[config.mk]
export PLATFORM = asap7
export DESIGN_NAME = xor_frame_accumulator
export DESIGN_NICKNAME = d
export VERILOG_FILES = /design/src/rtl/xor_frame_accumulator.sv
export SDC_FILE = /design/constraint.sdc
export NUM_CORES = 1
export LEC_CHECK = 0
export ABC_AREA = 0
export BUFFER_PORTS_ARGS = -buffer_cell BUFx4_ASAP7_75t_R
export CORE_MARGIN = 2
export CORE_UTILIZATION = 58
export CORNER = BC
export CTS_CLUSTER_DIAMETER = 50
export DETAILED_ROUTE_END_ITERATION = 12
export PLACE_DENSITY = 0.84
export SLEW_MARGIN = 10
export SYNTH_ARGS = -nofsm -noshare
export SYNTH_HDL_FRONTEND = slang
export SYNTH_SLANG_ARGS = --single-unit
[constraint.sdc]
# times in ps, capacitances in fF
create_clock -name clk -period 310 [get_ports clk]
set_input_delay 62 -clock clk [delete_from_list [all_inputs] [get_ports clk]]
set_output_delay 62 -clock clk [all_outputs]
set_load 10 [all_outputs]
[src/rtl/xor_frame_accumulator.sv]
// xor_frame_accumulator: folds a valid/ready stream of WIDTH-bit words into one
// XOR word, parity bit, word count and forced-close flag per frame.
// A frame closes on in_last or after MAX_LEN words; one result is held until taken.
// Optional feature: define PARITY_CHECK_EN to add exp_parity/out_err.
module xor_frame_accumulator #(
    parameter int unsigned WIDTH   = 2,
    parameter int unsigned MAX_LEN = 8,
    parameter int unsigned CNT_W   = $clog2(MAX_LEN + 1)
) (
    input  logic             clk,
    input  logic             rst,
    input  logic             in_valid,
    output logic             in_ready,
    input  logic [WIDTH-1:0] in_data,
    input  logic             in_last,
    output logic             out_valid,
    input  logic             out_ready,
    output logic [WIDTH-1:0] out_word,
    output logic             out_parity,
    output logic [CNT_W-1:0] out_count,
    output logic             out_forced
`ifdef PARITY_CHECK_EN
    ,
    input  logic             exp_parity,
    output logic             out_err
`endif
);

    typedef enum logic {StAcc, StHold} state_e;

    state_e             state_q, state_d;
    logic [WIDTH-1:0]   acc_q, acc_d;
    logic [CNT_W-1:0]   count_q, count_d;
    logic [WIDTH-1:0]   out_word_q, out_word_d;
    logic [CNT_W-1:0]   out_count_q, out_count_d;
    logic               out_forced_q, out_forced_d;
`ifdef PARITY_CHECK_EN
    logic               out_err_q, out_err_d;
`endif

    logic               accept;
    logic               close;
    logic [WIDTH-1:0]   acc_next;
    logic [CNT_W-1:0]   cnt_next;

    // Next-state: accumulate in StAcc, latch result on close, release on handshake
    always_comb begin
        state_d      = state_q;
        acc_d        = acc_q;
        count_d      = count_q;
        out_word_d   = out_word_q;
        out_count_d  = out_count_q;
        out_forced_d = out_forced_q;
`ifdef PARITY_CHECK_EN
        out_err_d    = out_err_q;
`endif
        // in_ready is forced low during reset so nothing is accepted then
        in_ready  = (state_q == StAcc) && !rst;
        out_valid = (state_q == StHold);
        accept    = in_valid && in_ready;
        acc_next  = acc_q ^ in_data;
        cnt_next  = count_q + CNT_W'(1);
        // count_q never reaches MAX_LEN in StAcc, so cnt_next cannot wrap
        close     = in_last || (cnt_next == CNT_W'(MAX_LEN));

        unique case (state_q)
            StAcc: begin
                if (accept) begin
                    if (close) begin
                        out_word_d   = acc_next;
                        out_count_d  = cnt_next;
                        out_forced_d = !in_last;
`ifdef PARITY_CHECK_EN
                        out_err_d    = (^acc_next) != exp_parity;
`endif
                        acc_d        = '0;
                        count_d      = '0;
                        state_d      = StHold;
                    end else begin
                        acc_d   = acc_next;
                        count_d = cnt_next;
                    end
                end
            end
            StHold: begin
                if (out_ready) begin
                    state_d = StAcc;
                end
            end
            default: state_d = StAcc;
        endcase
    end

    // State and result registers with synchronous active-high reset
    always_ff @(posedge clk) begin
        if (rst) begin
            state_q      <= StAcc;
            acc_q        <= '0;
            count_q      <= '0;
            out_word_q   <= '0;
            out_count_q  <= '0;
            out_forced_q <= 1'b0;
`ifdef PARITY_CHECK_EN
            out_err_q    <= 1'b0;
`endif
        end else begin
            state_q      <= state_d;
            acc_q        <= acc_d;
            count_q      <= count_d;
            out_word_q   <= out_word_d;
            out_count_q  <= out_count_d;
            out_forced_q <= out_forced_d;
`ifdef PARITY_CHECK_EN
            out_err_q    <= out_err_d;
`endif
        end
    end

    assign out_word   = out_word_q;
    assign out_parity = ^out_word_q;
    assign out_count  = out_count_q;
    assign out_forced = out_forced_q;
`ifdef PARITY_CHECK_EN
    assign out_err    = out_err_q;
`endif

endmodule

==> results_dict.tcl, run 1 <==
set metrics [dict create \
    status "completed" \
    antenna-diode-count 0 \
    ctsRootBufferMaster "BUFx2" \
    ys_seq_area_frac 0.367 \
    arrival_ps 144 \
    async_flop_share 0 \
    m3_usage 0.0668 \
    setup_ws_ps 104 \
    synthTopCellsByArea "DFFHQNx1 (37%), AO21x1 (5.5%), NAND2x1 (4.7%), OR2x2 (4.7%), INVx1 (3.9%)" \
    cts_sinks 14 \
    cts-buffers-inserted 3 \
    postRouteAntennaNets 0 \
    fmax_mhz 4840 \
    start_util 0.635 \
    viasPerCell 5.77 \
    dp_cells 128 \
    grt_remaining_overflow 0 \
    wl_um 194 \
    die_area_um2 70.2 \
    busiest_layer "M2" \
    synth_area_um2 11.1 \
    ctsHoldBuffers 0 \
    yosysWarnings 1 \
    insertion_delay_ps 31 \
    cts_tree "done" \
    route.m4.wl_um 20 \
    rows 15 \
    hp-class "flop to flop" \
    hold_path_depth 1 \
    grt_pass1_wl_um 319 \
    finalSetupViolCount 0 \
    crit_fanout 12 \
    cts_setup_buffers 0 \
    gr-usage-m4 0.0213 \
    wl_m3_um 89 \
    io_pins 17 \
    fin_worst_skew_ps 1.72 \
    power.density_nw_per_um2 11200 \
    final_nets 110 \
    synth-seq-cells 14 \
    wl_m2_um 75 \
    drive_gt1_frac 0.490 \
    timing.final.crit_share 0.666 \
    p_leak_uw 0.00892 \
    critical_path_class "input pin to primary output" \
    clk_path_buf_depth 2 \
    fin_cells 132 \
    critPathCaptureType "primary output" \
    worst_slew_pin_slew_ps 56.7 \
    r2r_cells 4 \
    ys.flop_type "DFFHQNx1" \
    fp.dieH_um 8.38 \
    drt-initial-drc-count 22 \
    drc 0 \
    critPathLaunchType "input pin" \
    drt-pass1-iter-count 2 \
    drv_slew 0 \
    synth_commonest_cells "DFFHQNx1 (14), INVx1 (10), AO21x1 (7), NAND2x1 (6), OR2x2 (6)" \
    wl_per_cell_um 1.47 \
    grt_max_degree 14 \
    final.min_clock_period_ps 206 \
    synth_cells 85 \
    finalHoldViolCount 0 \
    synth_top_area_frac 0.367 \
    yosysTopAreaCell "DFFHQNx1" \
    cts_resized 0 \
    die_w_um 8.38 \
    irDropWorstVdd_mv 3.19 \
    dpl.hpwl_um 149 \
    routabilityCongestion 0.513 \
    yosysMostFrequentCell "DFFHQNx1" \
    syn_to_final_growth_pct 22.6 \
    track_usage 0.0357 \
    worst_ep_required_time_ps 248 \
    vias 762 \
    place.port_buffers 16 \
    path_clk_slew_ps 19 \
    slew_headroom 0.823 \
    post_synth.cell_area_avg_um2 0.131 \
    m2_usage 0.0720 \
    grt_pass1_vias 701 \
    maxCapViolCount 0 \
    coreArea_um2 17.5 \
    synthDistinctLibCells 30 \
    place_ws_ps 104 \
    synth_fp_nets 92 \
    fin_setup_tns_ps 0 \
    rsz0062_at_grt "false" \
    cts_htree_levels 1 \
]
## placed cells by master (no fill, tap or decap), drive strengths merged
cell type / n
XNOR2: 2
AO32: 1
AND3: 4
NAND2: 7
OA211: 3
NOR3: 2
OA21: 3
XOR2: 2
AO21: 8
OA33: 2
AND2: 3
INV: 12
DFFHQN: 14
AND5: 1
OR2: 6
BUF: 20
AOI21: 3
OR3: 3
OR4: 1
NOR2: 4
AND4: 1
## registers in the layout (all words and copies together) (netlist names)
signal	count
count_q	4
out_valid	1
out_count	4
out_forced	1
out_word	2
acc_q	2
## worst max-delay path, cell delays in order
cell,delay [ps]
BUFx4,25
INVx3,14
AND2x2,17
BUFx4,24
## cell type report
| cell class | instances | area [um2] |
|---|---|---|
| sequential | 14 | 4.08 |
| fill | 87 | 3.88 |
| multi-input combinational | 56 | 6.12 |
| clock buffer | 4 | 0.335 |
| inverter | 12 | 0.569 |
| tap | 30 | 0.875 |
| timing repair buffer | 16 | 1.63 |
## kinds of logic (layout without fill, tap and decap cells)
family                    after synthesis  in the layout  synth area share
buffers and inverters                  15             32            0.0814
and+or+nand+nor                        32             32             0.302
DFF                                    14             14             0.367
xor gates and xnor gates                4              4            0.0577
AOI/OAI and AO/OA                      20             20             0.192
## per-layer routing
layer  part of all wire  vias up
M2                 0.39      399
M3                 0.46       33
M4                 0.10       11
M5                0.046        0
M6                    0        0
M1                    -      319
M7                    0        -
## per-stage QoR
stage | hold slack [ps] | util | instance area, um2 | total power (uW)
6_report | 43.5 | 0.778 | 13.6 | 152
5_1_grt | 45.0 | 0.778 | 13.6 | 157
4_1_cts | 43.6 | 0.778 | 13.6 | 153
3_5_place_dp | 43.4 | 0.759 | 13.3 | 111
3_3_place_gp | 43.4 | 0.759 | 13.3 | 111
2_1_floorplan | 41.6 | - | 11.1 | 103
## final timing paths
kind              slack (ps)           end        from
setup / recovery         104      in_ready         rst
hold / removal            43    count_q[3]  count_q[3]
setup reg to reg         144  out_count[1]  count_q[0]
hold reg to reg           43    count_q[3]  count_q[3]
## report_power, final
part / switching, uW / internal (uW)
logic: 19.1 / 15.1
clock network: 23.6 / 20.8
registers: 2.79 / 71.1
total: 45.4 / 107
Power figures use the tool's default switching activity.
==> inputs of run 2 (changes only) <==
--- a/config.mk
+++ b/config.mk
@@ -5,14 +5,15 @@
 export SDC_FILE = /design/constraint.sdc
 export NUM_CORES = 1
 export LEC_CHECK = 0
-export ABC_AREA = 0
+export ABC_AREA = 1
 export BUFFER_PORTS_ARGS = -buffer_cell BUFx4_ASAP7_75t_R
+export CORE_ASPECT_RATIO = 1.2
 export CORE_MARGIN = 2
-export CORE_UTILIZATION = 58
+export CORE_UTILIZATION = 49
 export CORNER = BC
 export CTS_CLUSTER_DIAMETER = 50
 export DETAILED_ROUTE_END_ITERATION = 12
-export PLACE_DENSITY = 0.84
+export PLACE_DENSITY = 0.76
 export SLEW_MARGIN = 10
 export SYNTH_ARGS = -nofsm -noshare
 export SYNTH_HDL_FRONTEND = slang
==> constraint.sdc (replaced) <==
# times in ps, capacitances in fF
create_clock -name clk -period 170 [get_ports clk]
set_input_delay 34 -clock clk [delete_from_list [all_inputs] [get_ports clk]]
set_output_delay 34 -clock clk [all_outputs]
set_load 10 [all_outputs]
==> results_dict.tcl, run 2 <==
set metrics [dict create \
    drive_gt1_frac 0.333 \
    n_fill_cell 111 \
    vias 735 \
    cts_tree "done" \
    slowest_delay_ps 45 \
    reg2reg_from "out_valid" \
    critPathCaptureType "primary output" \
    die_area_um2 78.1 \
    track_usage 0.0338 \
    final_util 0.685 \
    ctsHoldBuffers 0 \
    drv_slew 0 \
    routabilityCongestion 0.501 \
    grt_pass1_wl_um 330 \
    hold_path_depth 3 \
    synth_commonest_cells "AOI21x1 (15), DFFHQNx1 (14), INVx1 (14), NAND2x1 (9), OAI21x1 (7)" \
    finalHoldViolCount 0 \
    synthTopCellsByArea "DFFHQNx1 (36%), AOI21x1 (15%), OAI21x1 (7.2%), NAND2x1 (6.9%), NAND3x1 (5.6%)" \
    min_from "out_ready" \
    layout_commonest_cell "BUFx4" \
    ctsRootBufferMaster "BUFx2" \
    slew_headroom 0.820 \
    insertion_delay_ps 31 \
    cp_slowest_cell "DFFHQNx1" \
    post_synth.cell_area_avg_um2 0.134 \
    path_cells "INVx3 > NOR2x2 > BUFx4" \
    start_util 0.544 \
    grt_remaining_overflow 0 \
    fp.dieH_um 9.29 \
    synth-seq-cells 14 \
    die_w_um 8.41 \
    worst_slew_pin_slew_ps 57.5 \
    final_nets 114 \
    fmax_mhz 6070 \
    viasPerCell 5.21 \
    maxCapViolCount 0 \
    clk_path_buf_depth 2 \
    path_buf_inv 2 \
    drc 0 \
    ys_seq_area_frac 0.358 \
    synth_cells 85 \
    fin_setup_tns_ps 0 \
    finalSetupViolCount 0 \
    hp-class "input pin to flop" \
    drt-pass1-iter-count 2 \
    regArea_um2 4.08 \
    irDropWorstVdd_mv 7.36 \
    antenna-diode-count 0 \
    critPathTopFamily "flip-flops" \
    yosysWarnings 1 \
    cts-buffers-inserted 3 \
    critical_path_class "flop to primary output" \
    rsz0062_at_grt "false" \
    r2r_cells 7 \
    timing.final.crit_share 0.968 \
    rows 18 \
    cts_sinks 14 \
    rr_endpoint "out_count[3]" \
    ys.flop_type "DFFHQNx1" \
    cts_htree_levels 1 \
    status "completed" \
    place.port_buffers 16 \
    synthDistinctLibCells 18 \
    cts_resized 0 \
    power.density_nw_per_um2 17300 \
    synth_area_um2 11.4 \
    async_flop_share 0 \
    path_clk_slew_ps 18 \
    wl_per_cell_um 1.33 \
    reg2reg_slack_ps 19 \
    coreArea_um2 21.0 \
    worst_ep_required_time_ps 136 \
    dpl.hpwl_um 158 \
    multi_input_area_um2 6.36 \
    grt_pass1_vias 746 \
    final.min_clock_period_ps 165 \
    arrival_ps 131 \
    wl_um 188 \
    drt-initial-drc-count 40 \
    yosysTopAreaCell "DFFHQNx1" \
    io_pins 17 \
    synth_fp_nets 92 \
    final_cell_mix "BUFx4 (16), AOI21x1 (15), DFFHQNx1 (14)" \
    grt_max_degree 14 \
    fin_worst_skew_ps 1.63 \
    crit_fanout 5 \
    syn_to_final_growth_pct 26.1 \
    yosysMostFrequentCell "AOI21x1" \
    whs_endpoint "out_valid" \
    critPathLaunchType "flop" \
    postRouteAntennaNets 0 \
    synth_top_area_frac 0.358 \
    p_leak_uw 0.00870 \
]
## run 2: kinds of logic (layout without fill, tap and decap cells)
family                    Yosys count  in the layout  share of synthesized area
buffers and inverters              18             38                     0.0856
and+or+nand+nor                    21             21                      0.216
AOI/OAI and AO/OA                  26             26                      0.257
xor gates and xnor gates            6              6                     0.0843
DFF                                14             14                      0.358
## run 2: repair_timing
| item | CTS | global route |
|---|---|---|
| hold endpoints to repair | 0 | 0 |
| setup buffers | 0 | 1 |
| setup endpoints to repair | 0 | 1 |
## run 2: report_power, final
| group | total [uW] | switching, uW | internal, uW |
|---|---|---|---|
| Combinational | 54.6 | 34.5 | 20.1 |
| Sequential | 131 | 2.99 | 128 |
| Clock | 62.8 | 38.8 | 24.0 |
## run 2: layout make-up
cell class | count | area share
clock buffers | 3 | 0.0152
inverters | 15 | 0.0486
multi-input cells | 53 | 0.442
flip-flops and latches | 14 | 0.284
well taps | 36 | 0.0729
repair buffers | 20 | 0.138
## run 2: how the worst max path moves through the flow
stage / from / end / slack (ps) / cells after the start
floorplan: out_valid / out_count[1] / -20 / 6
global placement: out_valid / out_count[3] / 19 / 7
detailed placement: out_valid / out_count[3] / 16 / 7
CTS: out_valid / in_ready / 2 / 3
global route: out_valid / in_ready / 0.1 / 3
finish: out_valid / in_ready / 5 / 3
## run 2: worst register-to-register path, delay by kind of cell, from the launching register on
family                 cells  stage delay [ps]
AO/OA/AOI/OAI              2               27
buffers and inverters      2               33
flip-flops                 1               46
AND/OR/NAND/NOR            3               35
## run 2: metrics by stage
| stage | hold WS (ps) | setup slack, ps | std cells | power, uW | instance area, um2 |
|---|---|---|---|---|---|
| CTS | 25.4 | 2.26 | 140 | 249 | 14.3 |
| floorplan | 35.1 | -20.0 | 85 | 176 | 11.4 |
| global route | 24.1 | 0.117 | 141 | 256 | 14.4 |
| finish | 25.7 | 5.36 | 141 | 248 | 14.4 |
| detailed placement | 37.0 | 15.7 | 137 | 190 | 14.1 |
| global placement | 36.2 | 18.9 | 137 | 190 | 14.1 |
## run 2: routing by layer
layer	global-route usage	vias to the layer above	wire length (um)
M1	-	311	-
M2	0.0648	373	62
M3	0.0603	35	90
M4	0.0204	16	21
M5	0.0218	0	13
M6	0	0	0
M7	0	-	0
==> inputs of run 3 (changes only) <==
--- a/config.mk
+++ b/config.mk
@@ -7,13 +7,13 @@
 export LEC_CHECK = 0
 export ABC_AREA = 1
 export BUFFER_PORTS_ARGS = -buffer_cell BUFx4_ASAP7_75t_R
-export CORE_ASPECT_RATIO = 1.2
 export CORE_MARGIN = 2
 export CORE_UTILIZATION = 49
 export CORNER = BC
 export CTS_CLUSTER_DIAMETER = 50
 export DETAILED_ROUTE_END_ITERATION = 12
 export PLACE_DENSITY = 0.76
+export SETUP_SLACK_MARGIN = 20.0
 export SLEW_MARGIN = 10
 export SYNTH_ARGS = -nofsm -noshare
 export SYNTH_HDL_FRONTEND = slang
==> results_dict.tcl, run 3 (synthesis results as in run 2) <==
set metrics [dict create \
    setup_ws_ps 12.1 \
    final.min_clock_period_ps 158 \
    critPathLaunchType "flop" \
    wl_um 187 \
    drive_gt1_frac 0.355 \
    grt_pass1_wl_um 320 \
    insertion_delay_ps 32 \
    maxCapViolCount 0 \
    antenna-diode-count 0 \
    status "completed" \
    cts_sinks 14 \
    coreArea_um2 21.8 \
    n_fill_cell 121 \
    cts-buffers-inserted 3 \
    finalSetupViolCount 0 \
    cts_tree "done" \
    p_leak_uw 0.00925 \
    placed_cell_area_um2 14.0 \
    arrival_ps 124 \
    final_cell_mix "AOI21x1 (15), INVx1 (13), DFFHQNx1 (13)" \
    track_usage 0.0321 \
    crit_fanout 5 \
    layout_commonest_cell "AOI21x1" \
    critical_path_class "flop to primary output" \
    fp.dieH_um 8.83 \
    ctsHoldBuffers 0 \
    place.port_buffers 16 \
    final_area_um2 14.7 \
    worst_ep_required_time_ps 136 \
    rows 17 \
    critPathCaptureType "primary output" \
    worst_slew_pin_slew_ps 56.9 \
    clk_path_buf_depth 2 \
    dpl.hpwl_um 156 \
    final_nets 115 \
    irDropWorstVdd_mv 5.37 \
    finalHoldViolCount 0 \
    drv_slew 0 \
    die_area_um2 77.9 \
    routabilityCongestion 0.483 \
    die_w_um 8.83 \
    grt_remaining_overflow 0 \
    fin_worst_skew_ps 2.02 \
    drt-pass1-iter-count 2 \
    timing.final.crit_share 0.929 \
    wl_per_cell_um 1.33 \
    cts_htree_levels 1 \
    power.density_nw_per_um2 18200 \
    vias 740 \
    r2r_cells 7 \
    rsz0062_at_grt "true" \
    viasPerCell 5.25 \
    drc 0 \
    io_pins 17 \
    place_ws_ps 16.2 \
    hp-class "input pin to flop" \
    ctsRootBufferMaster "BUFx2" \
    drt-initial-drc-count 21 \
    slew_headroom 0.822 \
    path_clk_slew_ps 20 \
    grt_pass1_vias 723 \
    postRouteAntennaNets 0 \
    final_util 0.675 \
    hold_path_depth 3 \
    syn_to_final_growth_pct 29.0 \
    grt_max_degree 14 \
    start_util 0.523 \
    fmax_mhz 6340 \
]
==> run 3: what timing repair did <==
item	in CTS	in global routing
endpoints found under the setup margin	6	12
pin swaps	2	7
setup buffers	1	1
resized for setup	7	2
==> run 3: per-layer routing <==
metal | wire length, um | global-route usage | share of wire | vias to the layer above
M1 | - | - | - | 314
M2 | 76 | 0.0654 | 0.41 | 382
M3 | 85 | 0.0593 | 0.45 | 33
M4 | 17 | 0.0168 | 0.091 | 11
M5 | 8 | 0.0159 | 0.043 | 0
M6 | 0 | 0 | 0 | 0
M7 | 0 | 0 | 0 | -
==> run 3: worst paths after layout <==
kind / start / to / slack, ps
setup / recovery: out_valid / in_ready / 12
hold / removal: out_ready / out_valid / 25
setup reg to reg: out_valid / out_count[3] / 24
hold reg to reg: out_count[0] / out_count[0] / 36
==> run 3: power breakdown <==
group          switching [uW]  internal, uW
Clock                    42.4          38.0
Sequential               2.95           128
Combinational            34.9          22.2
Total                    80.3           188
==> run 3: area by class of cell <==
class	count	area (um2)	area share
tap	34	0.991	0.0673
timing repair buffer	21	2.25	0.152
inverter	15	0.700	0.0475
clock buffer	4	0.335	0.0228
multi-input combinational	53	6.36	0.432
sequential	14	4.10	0.278
==> run 3: metrics by stage <==
stage	hold WS (ps)	cells	total power, uW	setup TNS [ps]
after global placement	35.9	135	190	0
after CTS	23.8	140	270	0
after detailed placement	36.3	135	190	0
after global routing	22.7	141	277	0
after floorplan	35.1	85	176	-211
final	24.8	141	268	0
==> run 3: critical path, cell delays in order (launching register included) <==
cell      delay (ps)
DFFHQNx1          45
INVx3             11
NOR2x2            14
BUFx6f            20
